<file path="config.mk">
export PLATFORM = asap7
export DESIGN_NAME = sd_clk_ctrl
export DESIGN_NICKNAME = d
export VERILOG_FILES = /design/src/rtl/sd_clk_ctrl.sv
export SDC_FILE = /design/constraint.sdc
export NUM_CORES = 1
export LEC_CHECK = 0
export BUFFER_PORTS_ARGS = -buffer_cell BUFx2_ASAP7_75t_R
export CAP_MARGIN = 20
export CELL_PAD_IN_SITES_DETAIL_PLACEMENT = 0
export CELL_PAD_IN_SITES_GLOBAL_PLACEMENT = 1
export CORE_ASPECT_RATIO = 0.8
export CORE_MARGIN = 1
export CORE_UTILIZATION = 41
export CORNER = TC
export DETAILED_ROUTE_END_ITERATION = 7
export GPL_ROUTABILITY_DRIVEN = 1
export PLACE_DENSITY = 0.75
export SETUP_SLACK_MARGIN = 15.0
export SYNTH_ARGS = -nofsm -noshare
export SYNTH_HDL_FRONTEND = slang
export SYNTH_SLANG_ARGS = --single-unit
</file>
<file path="constraint.sdc">
# times in ps, capacitances in fF
create_clock -name i_clk -period 305 [get_ports i_clk]
set_input_delay 61 -clock i_clk [delete_from_list [all_inputs] [get_ports i_clk]]
set_output_delay 61 -clock i_clk [all_outputs]
set_load 1 [all_outputs]
</file>
<file path="src/rtl/sd_clk_ctrl.sv">
// SD-bus clock sequencer: PLL-lock startup, programmable half-period, safe divider switch.
// Optional macro SD_CLK_STRETCH_EN adds i_hold to stretch the low phase at the rising boundary.
module sd_clk_ctrl #(
    parameter int DIV_W       = 8,
    parameter int INIT_DIV    = 250,
    parameter int LOCK_CYCLES = 16
) (
    input  logic             i_clk,
    input  logic             i_rst_n,
    input  logic             i_pll_lock,
    input  logic             i_run,
    input  logic [DIV_W-1:0] i_div,
    input  logic             i_div_req,
`ifdef SD_CLK_STRETCH_EN
    input  logic             i_hold,
`endif
    output logic             o_div_ack,
    output logic [DIV_W-1:0] o_cur_div,
    output logic             o_sd_clk,
    output logic             o_rise_stb,
    output logic             o_fall_stb,
    output logic             o_ready
);

    localparam int LCW = $clog2(LOCK_CYCLES + 1);

    typedef enum logic [1:0] {
        ST_STARTUP,
        ST_IDLE,
        ST_RUN
    } state_t;

    state_t           r_state;
    logic [LCW-1:0]   r_lock_cnt;
    logic [DIV_W-1:0] r_cnt;
    logic             r_sd_clk;
    logic             r_rise;
    logic             r_fall;
    logic             r_ack;
    logic             r_ready;
    logic [DIV_W-1:0] r_cur_div;

    state_t           w_state_nxt;
    logic [LCW-1:0]   w_lock_cnt_nxt;
    logic [DIV_W-1:0] w_cnt_nxt;
    logic             w_sd_nxt;
    logic             w_rise_nxt;
    logic             w_fall_nxt;
    logic             w_ack_nxt;
    logic [DIV_W-1:0] w_cur_div_nxt;

    logic             w_hold;
    logic             w_req;
    logic [DIV_W-1:0] w_req_div;
    logic             w_boundary;
    logic             w_apply;
    logic [DIV_W-1:0] w_div_eff;

`ifdef SD_CLK_STRETCH_EN
    assign w_hold = i_hold;
`else
    assign w_hold = 1'b0;
`endif

    // A req still high right after an ack is a fresh request, one cycle later.
    assign w_req      = i_div_req & ~r_ack;
    assign w_req_div  = (i_div == '0) ? DIV_W'(1) : i_div;
    assign w_boundary = (r_state == ST_RUN) && !r_sd_clk && (r_cnt == '0);
    assign w_apply    = w_req && i_pll_lock &&
                        ((r_state == ST_IDLE) || (w_boundary && !w_hold));
    assign w_div_eff  = w_apply ? w_req_div : r_cur_div;

    always_ff @(posedge i_clk) begin
        if (!i_rst_n) begin
            r_state    <= ST_STARTUP;
            r_lock_cnt <= '0;
            r_cnt      <= '0;
            r_sd_clk   <= 1'b0;
            r_rise     <= 1'b0;
            r_fall     <= 1'b0;
            r_ack      <= 1'b0;
            r_ready    <= 1'b0;
            r_cur_div  <= DIV_W'(INIT_DIV);
        end else begin
            r_state    <= w_state_nxt;
            r_lock_cnt <= w_lock_cnt_nxt;
            r_cnt      <= w_cnt_nxt;
            r_sd_clk   <= w_sd_nxt;
            r_rise     <= w_rise_nxt;
            r_fall     <= w_fall_nxt;
            r_ack      <= w_ack_nxt;
            r_ready    <= (w_state_nxt != ST_STARTUP);
            r_cur_div  <= w_cur_div_nxt;
        end
    end

    always_comb begin
        w_state_nxt    = r_state;
        w_lock_cnt_nxt = '0;
        unique case (r_state)
            ST_STARTUP: begin
                if (!i_pll_lock) begin
                    w_lock_cnt_nxt = '0;
                end else if (r_lock_cnt == LCW'(LOCK_CYCLES)) begin
                    w_lock_cnt_nxt = r_lock_cnt;
                    w_state_nxt    = ST_IDLE;
                end else begin
                    w_lock_cnt_nxt = r_lock_cnt + LCW'(1);
                end
            end
            ST_IDLE: begin
                if (!i_pll_lock)
                    w_state_nxt = ST_STARTUP;
                else if (i_run)
                    w_state_nxt = ST_RUN;
            end
            ST_RUN: begin
                if (!i_pll_lock)
                    w_state_nxt = ST_STARTUP;
                else if (w_boundary && !w_hold && !i_run)
                    w_state_nxt = ST_IDLE;
            end
            default: w_state_nxt = ST_STARTUP;
        endcase
    end

    always_comb begin
        w_sd_nxt      = r_sd_clk;
        w_rise_nxt    = 1'b0;
        w_fall_nxt    = 1'b0;
        w_ack_nxt     = 1'b0;
        w_cur_div_nxt = r_cur_div;
        w_cnt_nxt     = r_cnt;
        unique case (r_state)
            ST_IDLE: begin
                w_sd_nxt = 1'b0;
                if (i_pll_lock) begin
                    if (w_apply) begin
                        w_ack_nxt     = 1'b1;
                        w_cur_div_nxt = w_req_div;
                    end
                    if (i_run) begin
                        w_sd_nxt   = 1'b1;
                        w_rise_nxt = 1'b1;
                        w_cnt_nxt  = w_div_eff - DIV_W'(1);
                    end
                end
            end
            ST_RUN: begin
                if (!i_pll_lock) begin
                    w_sd_nxt  = 1'b0;
                    w_cnt_nxt = '0;
                end else if (r_cnt != '0) begin
                    w_cnt_nxt = r_cnt - DIV_W'(1);
                end else if (r_sd_clk) begin
                    w_sd_nxt   = 1'b0;
                    w_fall_nxt = 1'b1;
                    w_cnt_nxt  = r_cur_div - DIV_W'(1);
                end else if (!w_hold) begin
                    // Rising boundary: the only safe point to switch rate.
                    if (w_apply) begin
                        w_ack_nxt     = 1'b1;
                        w_cur_div_nxt = w_req_div;
                    end
                    if (i_run) begin
                        w_sd_nxt   = 1'b1;
                        w_rise_nxt = 1'b1;
                        w_cnt_nxt  = w_div_eff - DIV_W'(1);
                    end
                end
            end
            default: begin
                w_sd_nxt  = 1'b0;
                w_cnt_nxt = '0;
            end
        endcase
    end

    assign o_sd_clk   = r_sd_clk;
    assign o_rise_stb = r_rise;
    assign o_fall_stb = r_fall;
    assign o_div_ack  = r_ack;
    assign o_ready    = r_ready;
    assign o_cur_div  = r_cur_div;

endmodule

</file>
* Word-level counts from Yosys, hierarchy flattened
Cells that the tools add are included.
Word-level totals: logic and storage cells 79, input bits 13, memories 0, bits in latches 0, output and inout bits 13, memory bits (read-only) 0, memory bits (writable) 0, register bits 28
Operators by class: equal/unequal tests 8, bitwise gates (word level) 5, reduce and logical (&&, ||, !) cells 17, $mul 0, div/mod/pow operators 0, mux-type cells 36, magnitude comparators 0, $add $sub $neg 4, shift operators 0
Operators by type and width (number):
- 2-to-1 mux 8 bit | 11
- one-hot mux 8 bit (2 select lines) | 2
- subtractor 8 x 1 -> 8 bit, second input constant | 3
- zero test 8 bit | 2
- 2-to-1 mux 1 bit | 13
- 2-to-1 mux 2 bit | 6
- != test 2 bit, second input constant | 4
- nonzero test 8 bit | 1
- one-hot mux 1 bit (2 select lines) | 3
- one-hot mux 2 bit (3 select lines) | 1
- adder 5 x 1 -> 5 bit, second input constant | 1
- == test 5 bit, second input constant | 1
- logical AND 1 bit | 5
- AND reduction 5 bit | 1
- NOT 1 bit | 4
- nonzero test 2 bit | 2
- OR reduction 4 bit | 1
- != test 3 bit, second input constant | 1
- AND reduction 3 bit | 1
- == test 2 x 1 -> 1 bit, second input constant | 1
- == test 2 bit, second input constant | 1
- zero test 1 bit | 2
- zero test 2 bit | 1
- AND 1 bit | 1
- logical OR 1 bit | 1

* Longest topological paths before layout
Gate-level depths: netlist (run 1).
depth in word-level cells 12, mapped depth 9, depth with buffers taken out 8

* Worst setup path after synthesis (run 1)
OpenSTA, ideal clock, no wires.
kind register to register, start reg r_cnt[1], end reg r_cnt[6], path slack -29.2 ps, path buffers 1, period minus slack after synthesis 334.2 ps, data arrival time 327.4 ps, required time 298.2 ps, cell stages (with the launch flop) 9, cells stage by stage DFFHQNx1 AND4x2 NAND2x1 BUFx3 OA211x2 AO21x1 OR3x1 AO33x2 OA211x2
On the way: longest elaborated chain between the ends 11, elaborated cells on any way between the ends 14, those cells by class add/sub: 2; mux: 7; reduce/logical: 5
RTL lines:
- start, declared | line 35 | logic [DIV_W-1:0] r_cnt;
- start signal, assigned | line 87 | r_cnt <= w_cnt_nxt;
- zero test 8 bit | line 68 | assign w_boundary = (r_state == ST_RUN) && !r_sd_clk && (r_cnt == '0);
- logical AND 1 bit | line 68
- logical OR 1 bit | line 70 | ((r_state == ST_IDLE) || (w_boundary && !w_hold));
- logical AND 1 bit | line 69 | assign w_apply = w_req && i_pll_lock &&
- 2-to-1 mux 8 bit
- subtractor 8 x 1 -> 8 bit | line 145, 168
- 2-to-1 mux 8 bit | line 142, 165
- 2-to-1 mux 8 bit | line 155 | end else if (r_sd_clk) begin
- 2-to-1 mux 8 bit | line 153 | end else if (r_cnt != '0) begin
- 2-to-1 mux 8 bit | line 150 | if (!i_pll_lock) begin
- one-hot mux 8 bit (2 select lines) * | line 134 | unique case (r_state)
Every way passes the cells marked *; elsewhere a longest branch is shown, timed or not. The select of a mux whose other input is x is not followed. A chain may end at the register's enable or synchronous reset.

* Worst setup path after layout (run 1)
start reg r_ack, in the netlist o_div_ack, end reg r_cnt[6]
On the way: longest elaborated chain between the ends 11, elaborated cells on any way between the ends 12, those cells by class add/sub: 1; mux: 7; bitwise: 2; reduce/logical: 2
RTL lines:
- start, declared | line 39 | logic r_ack;
- start signal, assigned | line 91 | r_ack <= w_ack_nxt;
- NOT 1 bit * | line 66 | assign w_req = i_div_req & ~r_ack;
- AND 1 bit * | line 66
- logical AND 1 bit * (2 in series) | line 69
- 2-to-1 mux 8 bit *
- subtractor 8 x 1 -> 8 bit * | line 145, 168
- 2-to-1 mux 8 bit * | line 142, 165
- 2-to-1 mux 8 bit | line 155
- 2-to-1 mux 8 bit | line 153
- 2-to-1 mux 8 bit | line 150
- one-hot mux 8 bit (2 select lines) * | line 134
Marks and branches as above.

==> flow_summary.ini, run 1 <==
[outcome]
status = complete, but fails checks
violations = setup timing

[sta]
worst_clock_skew_ps = 8.39
final-hold-violation-count = 0
setup_ws_ps = -23.6
grt_setup_unrepaired = true
drv_slew = 0
finalCriticalPeriod_ps = 329
finalSetupViolCount = 7
worst_slew_pin_slew_ps = 105
max_freq_mhz = 3040
fin_crit_sh_pct = 108
slew-limit-headroom_pct = 67.3
hold_ws_ps = 31.3
setup_tns_ps = -114

[power_and_ir_drop]
p_leak_nw = 43.6
seqPwrFrac_pct = 63.2
p_sw_w = 0.0000448
p_int_w = 0.000127
vdd_drop_max_uv = 1590
swShare_pct = 26.1
p_per_area_nw_per_um2 = 4690
combPwrFrac_pct = 9.2
pwr-share-clk_pct = 27.6

[routing]
drcViolationCount = 0
wl_per_cell_um = 1.72
wl_m2_um = 269
dr.pass1.iters = 2
route.m4.wl_um = 60
route.m3.wl_um = 286
routed_wl_um = 633
drt_iter0_drc = 73
detail_route.vias_per_cell = 6.66
ant_nets = 0
via_count = 2446

[min_path]
worstHoldEndpoint = o_cur_div[5]
hold_start = i_rst_n
hold_path.class = in2reg
whs_path_depth = 2

[synth]
synthArstFlopShare_pct = 0
ys_warn_count = 1
synth_area_leader_cell = DFFHQNx1
syn_area_per_cell_um2 = 0.119
seq_area_frac_synth_pct = 28.6
synth_top_cell_area_share_pct = 28.6
synth_area_leaders = DFFHQNx1 (29%), AO21x1 (8.6%), OA21x2 (6.4%), XNOR2x2 (5.1%), NOR2x1 (4.9%)
synth_flop_cell = DFFHQNx1
synthTopCellsByCount = AO21x1 (28), DFFHQNx1 (28), INVx1 (23)
syn_inst = 240
ys_types = 33
synth-seq-cells = 28
syn_nets = 253
mappedNetlistArea_um2 = 28.6

[clock_network]
path_clk_slew_ps = 55
clock-sinks = 28
cts_tree = built
cts_buffers = 3
htreeDepth = 1
hold_buffers = 0
clk_latency_ps = 56
root_buffer = BUFx2
clk_path_buf_depth = 2

[global_route]
overflow = 0
grt_max_degree = 18
grt_pass1_vias = 2165
gr-usage-all-layers_pct = 7.49
grt_pass1_wl_mm = 1.01

[setup_path]
r2r_cells = 8
slowest_stage = DFFHQNx1
critPathCaptureType = register
crit_family = compound AO/OA/AOI/OAI gates
crit_type = reg2reg
worstPathMaxFanout = 8
cp.arrival_ps = 393
crit_top_cell = OA211x2
crit_chain = NAND3x1 > OR4x2 > OA211x2 > AO21x2 > AND2x2 > OR3x1 > AO33x2 > OA211x2
worst-path-stages = 8
r2r_setup_slack_ps = -24
rr_endpoint = r_cnt[6]
cp.required_ps = 369
startpoint_type = register
worstReg2RegStart = o_div_ack
cp_num_buf_inv = 0
max_stage_delay_ps = 71

[place]
io_buffers = 25
place_hpwl_um = 482
gp_congestion = 0.529

[finish]
nets = 327
syn2layout_area_growth_pct = 28.0
antenna_cells = 0
drive_above_1_share_pct = 48.2

[die]
rows = 27
io_pins = 26
initial_utilization_pct = 42.2
die_height_um = 9.47
core_region_area_um2 = 67.7
die_w_um = 11.3
die-area_um2 = 107

[flow_run]
drv_cap = 0
==> registers in the layout, indices dropped and copies added, names as in the netlist <==
register    flops
o_cur_div       8
o_div_ack       1
o_rise_stb      1
o_sd_clk        1
r_state         2
r_cnt           8
r_lock_cnt      5
o_fall_stb      1
o_ready         1
==> routing by layer <==
layer	share of wire, %	up-vias	global-route usage [%]
M5	2.5	0	1.76
M6	0	0	0
M3	45	145	14.1
M4	9.5	15	1.88
M2	42	1288	18.6
M7	0	-	0
M1	-	998	-
==> metrics by stage <==
step | setup slack [ps] | instances | utilization, % | power (W) | area, µm²
floorplan | -24.5 | 240 | - | 0.000121 | 28.8
global placement | -38.2 | 357 | 52.5 | 0.000129 | 35.6
detailed placement | -40.0 | 357 | 52.5 | 0.000129 | 35.6
CTS | -20.9 | 366 | 53.7 | 0.000172 | 36.3
global route | -28.6 | 367 | 54.0 | 0.000176 | 36.6
finish | -23.6 | 367 | 54.0 | 0.000171 | 36.6
==> kinds of logic after synthesis <==
logic type,synth area share [%]
DFF,28.6
AOI/OAI and AO/OA,31.0
and+or+nand+nor,27.4
xor gates and xnor gates,6.79
buffers and inverters,6.23
==> what timing repair did <==
action,CTS,global route
endpoints found under the hold margin,0,0
gates cloned,1,0
pin swaps,8,9
setup buffers,4,1
gates resized for setup,2,2
setup endpoints to repair,10,10
==> how the worst max path moves through the flow <==
| stage | startpoint | endpoint | slack (ps) |
|---|---|---|---|
| 2_1_floorplan | o_sd_clk | r_cnt[6] | -24 |
| 3_3_place_gp | i_pll_lock | r_cnt[6] | -38 |
| 3_5_place_dp | i_pll_lock | r_cnt[6] | -40 |
| 4_1_cts | o_div_ack | r_cnt[3] | -21 |
| 5_1_grt | o_div_ack | r_cnt[3] | -29 |
| 6_report | o_div_ack | r_cnt[6] | -24 |
==> layout make-up <==
| type | instances | area [µm²] |
|---|---|---|
| clock buffers | 3 | 0.219 |
| repair buffers | 77 | 6.49 |
| well taps | 54 | 1.57 |
| clock inverters | 1 | 0.0729 |
| fillers | 392 | 31.2 |
| inverters | 24 | 1.09 |
| multi-input cells | 180 | 18.9 |
| flip-flops and latches | 28 | 8.16 |
==> cells in the final DEF (no fill, tap or decap), types with 3 or more instances in the layout <==
cell and instances:
OAI21x1 5, AOI21x1 6, AND4x1 8, OA21x2 19, BUFx2 28, OR2x2 4
AND2x2 12, AO32x1 4, AO21x2 3, NOR2x1 16, AO21x1 26, INVx1 23
OR3x1 9, DFFHQNx1 28, OA211x2 12, XNOR2x2 9, NAND2x1 14, AND3x1 11
BUFx3 50
==> power by group through the flow <==
| stage | clock (W) | sequential [W] | combinational [W] |
|---|---|---|---|
| 6_report | 0.0000472 | 0.000108 | 0.0000158 |
| 5_1_grt | 0.0000503 | 0.000109 | 0.0000166 |
| 4_1_cts | 0.0000481 | 0.000108 | 0.0000158 |
| 3_5_place_dp | 0 | 0.000113 | 0.0000157 |
| 3_3_place_gp | 0 | 0.000113 | 0.0000158 |
| 2_1_floorplan | 0 | 0.000113 | 0.00000796 |
(Power assumes the default switching activity.)
==> run 2: changes to the inputs <==
SETUP_SLACK_MARGIN = 40.0   (was 15.0)
==> run 2 against run 1 <==
Effect of this change: the flow still finishes with violations (setup timing); setup slack improved by 4.9 ps; clock-buffer cell count grew 1; clock skew shrank 1.3 ps; core utilization rose by 1.2 points; maximum frequency increased by 1.5%; sequential power barely moved; hold slack gained 3.1 ps; via count is 2.2% higher; global-route usage rose by 0.19 points.
==> flow_summary.ini, run 2 (synthesis gave the netlist of run 1 again) <==
[finish]
fillers = 402
drive_above_1_share_pct = 49.8
final_cell_mix = BUFx3 (56), BUFx2 (28), DFFHQNx1 (28)
nets = 335
seq_area_um2 = 8.16
final_common_cell = BUFx3
multiInputGateArea_um2 = 18.9
syn2layout_area_growth_pct = 30.8
final_cells = 375
antenna_cells = 0

[min_path]
hold_path.class = in2reg
hold_start = i_rst_n
whs_path_depth = 2

[sta]
slew-limit-headroom_pct = 67.5
worst_slew_pin_slew_ps = 104
worst_clock_skew_ps = 7.06
fin_crit_sh_pct = 106
finalSetupViolCount = 7
max_freq_mhz = 3090
drv_slew = 0
final-hold-violation-count = 0
grt_setup_unrepaired = true
setup_ws_ps = -18.7
finalCriticalPeriod_ps = 324

[die]
initial_utilization_pct = 42.2
die_height_um = 9.47
die_w_um = 11.3
die-area_um2 = 107
io_pins = 26
rows = 27
core_region_area_um2 = 67.7

[setup_path]
startpoint_type = register
crit_type = reg2reg
startpoint = o_div_ack
crit_top_cell = OA211x2
crit_chain = NAND3x1 > OR4x2 > OA211x2 > AO21x2 > AND2x2 > OR3x1 > AO33x2 > OA211x2
cp.arrival_ps = 387
worstReg2RegStart = o_div_ack
cp.required_ps = 368
critPathCaptureType = register
slowest_stage = DFFHQNx1
max_stage_delay_ps = 68
r2r_cells = 8
worstPathMaxFanout = 8

[routing]
drt_iter0_drc = 42
dr.pass1.iters = 4
route.m3.wl_um = 305
routed_wl_um = 653
drcViolationCount = 0
via_count = 2501
detail_route.vias_per_cell = 6.67
ant_nets = 0
route.m4.wl_um = 64
wl_per_cell_um = 1.74
wl_m2_um = 264

[clock_network]
root_buffer = BUFx2
clk_latency_ps = 55
clock-sinks = 28
clk_path_buf_depth = 2
htreeDepth = 1
hold_buffers = 0
cts_tree = built
path_clk_slew_ps = 52
cts_buffers = 3

[global_route]
grt_pass1_wl_mm = 1.04
gr-usage-all-layers_pct = 7.67
grt_max_degree = 18
overflow = 0
grt_pass1_vias = 2265

[place]
gp_congestion = 0.532
place_hpwl_um = 480
io_buffers = 25
dpl.cell_count = 357
pre_cts_ws_ps = -41.4

[power_and_ir_drop]
vdd_drop_max_uv = 2700
p_leak_nw = 45.5
p_per_area_nw_per_um2 = 4690

[flow_run]
drv_cap = 0

[outcome]
status = complete, but fails checks
violations = setup timing
==> run 2: timing repair <==
item                       CTS  global route
cloned                       1             0
setup endpoints to repair   15            16
gates resized for setup      3             3
setup buffers                8             5
pin swaps                    6             7
==> run 2: final cells by class <==
class,count,share of cell area [%]
multi-input combinational,180,50.6
clock buffer,4,0.897
tap,54,4.21
sequential,28,21.8
timing repair buffer,85,19.5
inverter,24,2.93
==> run 2: where the power goes <==
part | switching (W) | internal (W)
Sequential | 0.000000583 | 0.000108
Clock | 0.0000341 | 0.0000162
Combinational | 0.00000888 | 0.00000750
==> run 2: path summary, 6_finish.rpt <==
check                       end  slack, ps
setup / recovery       r_cnt[6]        -19
hold / removal     o_cur_div[4]         34
setup reg to reg       r_cnt[6]        -19
hold reg to reg   r_lock_cnt[2]         68
==> run 2: per-stage QoR <==
stage                     cell area (µm²)  utilization, %  hold slack (ps)  setup TNS (ps)  power [W]
after detailed placement             35.6            52.5             69.8            -249   0.000130
after CTS                            36.8            54.4             32.9           -92.8   0.000176
after global placement               35.6            52.5             69.1            -243   0.000130
final                                37.4            55.2             34.4           -87.9   0.000175
after global routing                 37.4            55.2             34.0            -137   0.000180
after floorplan                      28.8               -             67.4            -117   0.000121
==> run 2: worst max-delay path: cells and delay by family, from the launching register on <==
kind	cells	cell delay, ps
AO/OA/AOI/OAI	4	138
AND/OR/NAND/NOR	4	125
flip-flops	1	68
==> run 2: metal layers <==
layer / GRT usage (%) / part of all wire, % / vias up
M1: - / - / 1014
M2: 18.0 / 40 / 1340
M3: 15.3 / 47 / 127
M4: 1.81 / 9.8 / 20
M5: 1.96 / 2.9 / 0
M6: 0 / 0 / 0
M7: 0 / 0 / -
==> run 3: changes to the inputs <==
SKIP_CTS_REPAIR_TIMING = 1   (was not set)
==> run 3 against run 2 <==
Effect of this change: the run still ends with setup timing unresolved; die area stayed put; maximum frequency is 2.3% lower; global-route usage is 0.30 points lower; power is 0.20% lower; via count is 0.36% lower; wire length is 0.77% lower; sequential power hardly changed; sequential share of layout area hardly changed; clock skew is 0.16 ps higher; setup slack worse by 7.6 ps; cell count is 0.80% lower; design area hardly changed; critical endpoint is now r_cnt[7].
==> flow_summary.ini, run 3 (synthesis gave the netlist of run 1 again) <==
[outcome]
status = complete, but fails checks
violations = setup timing

[flow_run]
drv_cap = 0

[clock_network]
cts_buffers = 3
clk_path_buf_depth = 2
clk_latency_ps = 55
clock-sinks = 28
cts_tree = built
htreeDepth = 1
path_clk_slew_ps = 52
root_buffer = BUFx2

[place]
io_buffers = 25
pre_cts_ws_ps = -41.4
gp_congestion = 0.532
place_hpwl_um = 480
dpl.cell_count = 357

[die]
die_w_um = 11.3
initial_utilization_pct = 42.2
io_pins = 26
core_region_area_um2 = 67.7
die-area_um2 = 107
die_height_um = 9.47
rows = 27

[routing]
detail_route.vias_per_cell = 6.70
via_count = 2492
dr.pass1.iters = 4
ant_nets = 0
drt_iter0_drc = 49
drcViolationCount = 0
routed_wl_um = 648
wl_per_cell_um = 1.74

[finish]
final_common_cell = BUFx3
nets = 332
final_cells = 372
final_cell_mix = BUFx3 (51), BUFx2 (28), DFFHQNx1 (28)
drive_above_1_share_pct = 49.4
fin_util_pct = 55.2
syn2layout_area_growth_pct = 30.9
antenna_cells = 0

[setup_path]
cp.required_ps = 346
worstPathMaxFanout = 7
critPathCaptureType = register
r2r_setup_slack_ps = -26
slowest_stage = DFFHQNx1
crit_chain = INVx1 > OR4x2 > BUFx3 > OA211x2 > AO21x1 > AND4x1 > OR3x1 > AO21x1 > AOI221x1
max_stage_delay_ps = 72
startpoint_type = register
crit_type = reg2reg
cp.arrival_ps = 372
crit_top_cell = AO21x1

[sta]
grt_setup_unrepaired = true
worst_slew_pin_slew_ps = 104
slew-limit-headroom_pct = 67.5
finalSetupViolCount = 7
fin_crit_sh_pct = 109
max_freq_mhz = 3020
worst_clock_skew_ps = 7.22
drv_slew = 0
final-hold-violation-count = 0
hold_ws_ps = 33.6
finalCriticalPeriod_ps = 331
setup_ws_ps = -26.4

[global_route]
grt_pass1_vias = 2193
grt_max_degree = 18
gr-usage-all-layers_pct = 7.38
grt_pass1_wl_um = 998
overflow = 0

[power_and_ir_drop]
p_leak_nw = 45.5
vdd_drop_max_uv = 2000
p_per_area_nw_per_um2 = 4680
finalPower_w = 0.000175

[min_path]
hold_path.class = in2reg
==> run 3: cell types whose count changed in the layout (fill, tap and decap cells not counted), sizes merged <==
cell and change:
BUF -3
==> run 3: area by class of cell <==
type / count / area, µm²
fillers: 397 / 30.3
multi-input cells: 180 / 19.1
repair buffers: 82 / 7.16
well taps: 54 / 1.57
flip-flops and latches: 28 / 8.16
inverters: 24 / 1.09
clock buffers: 4 / 0.335
==> run 3: layer usage <==
metal | vias to the layer above | wire length (µm) | global-route usage [%]
M4 | 20 | 73 | 1.81
M7 | - | 0 | 0
M5 | 0 | 20 | 1.96
M3 | 154 | 300 | 14.6
M2 | 1310 | 254 | 17.4
M1 | 1008 | - | -
M6 | 0 | 0 | 0
==> run 3: critical path, delay by kind of cell (launching register included) <==
family                 cells  cell delay [ps]
AND/OR/NAND/NOR            3              107
AO/OA/AOI/OAI              4               97
flip-flops                 1               72
buffers and inverters      2               42
==> run 3: power breakdown <==
group	switching (W)	total [W]	internal (W)
sequential	0.000000583	0.000108	0.000108
clock	0.0000337	0.0000500	0.0000162
combinational	0.00000885	0.0000164	0.00000755
==> run 3: final timing paths <==
path | startpoint | to | cells past startpoint
worst min register to register | r_lock_cnt[2] | r_lock_cnt[2] | 2
worst max register to register | r_state[0] | r_cnt[7] | 9
worst max-delay path | r_state[0] | r_cnt[7] | 9
worst min-delay path | i_rst_n | o_cur_div[5] | 2
==> run 3: stage by stage <==
| stage | TNS (ps) | area (µm²) |
|---|---|---|
| 2_1_floorplan | -117 | 28.8 |
| 3_3_place_gp | -243 | 35.6 |
| 3_5_place_dp | -249 | 35.6 |
| 4_1_cts | -171 | 35.9 |
| 5_1_grt | -178 | 37.4 |
| 6_report | -125 | 37.4 |
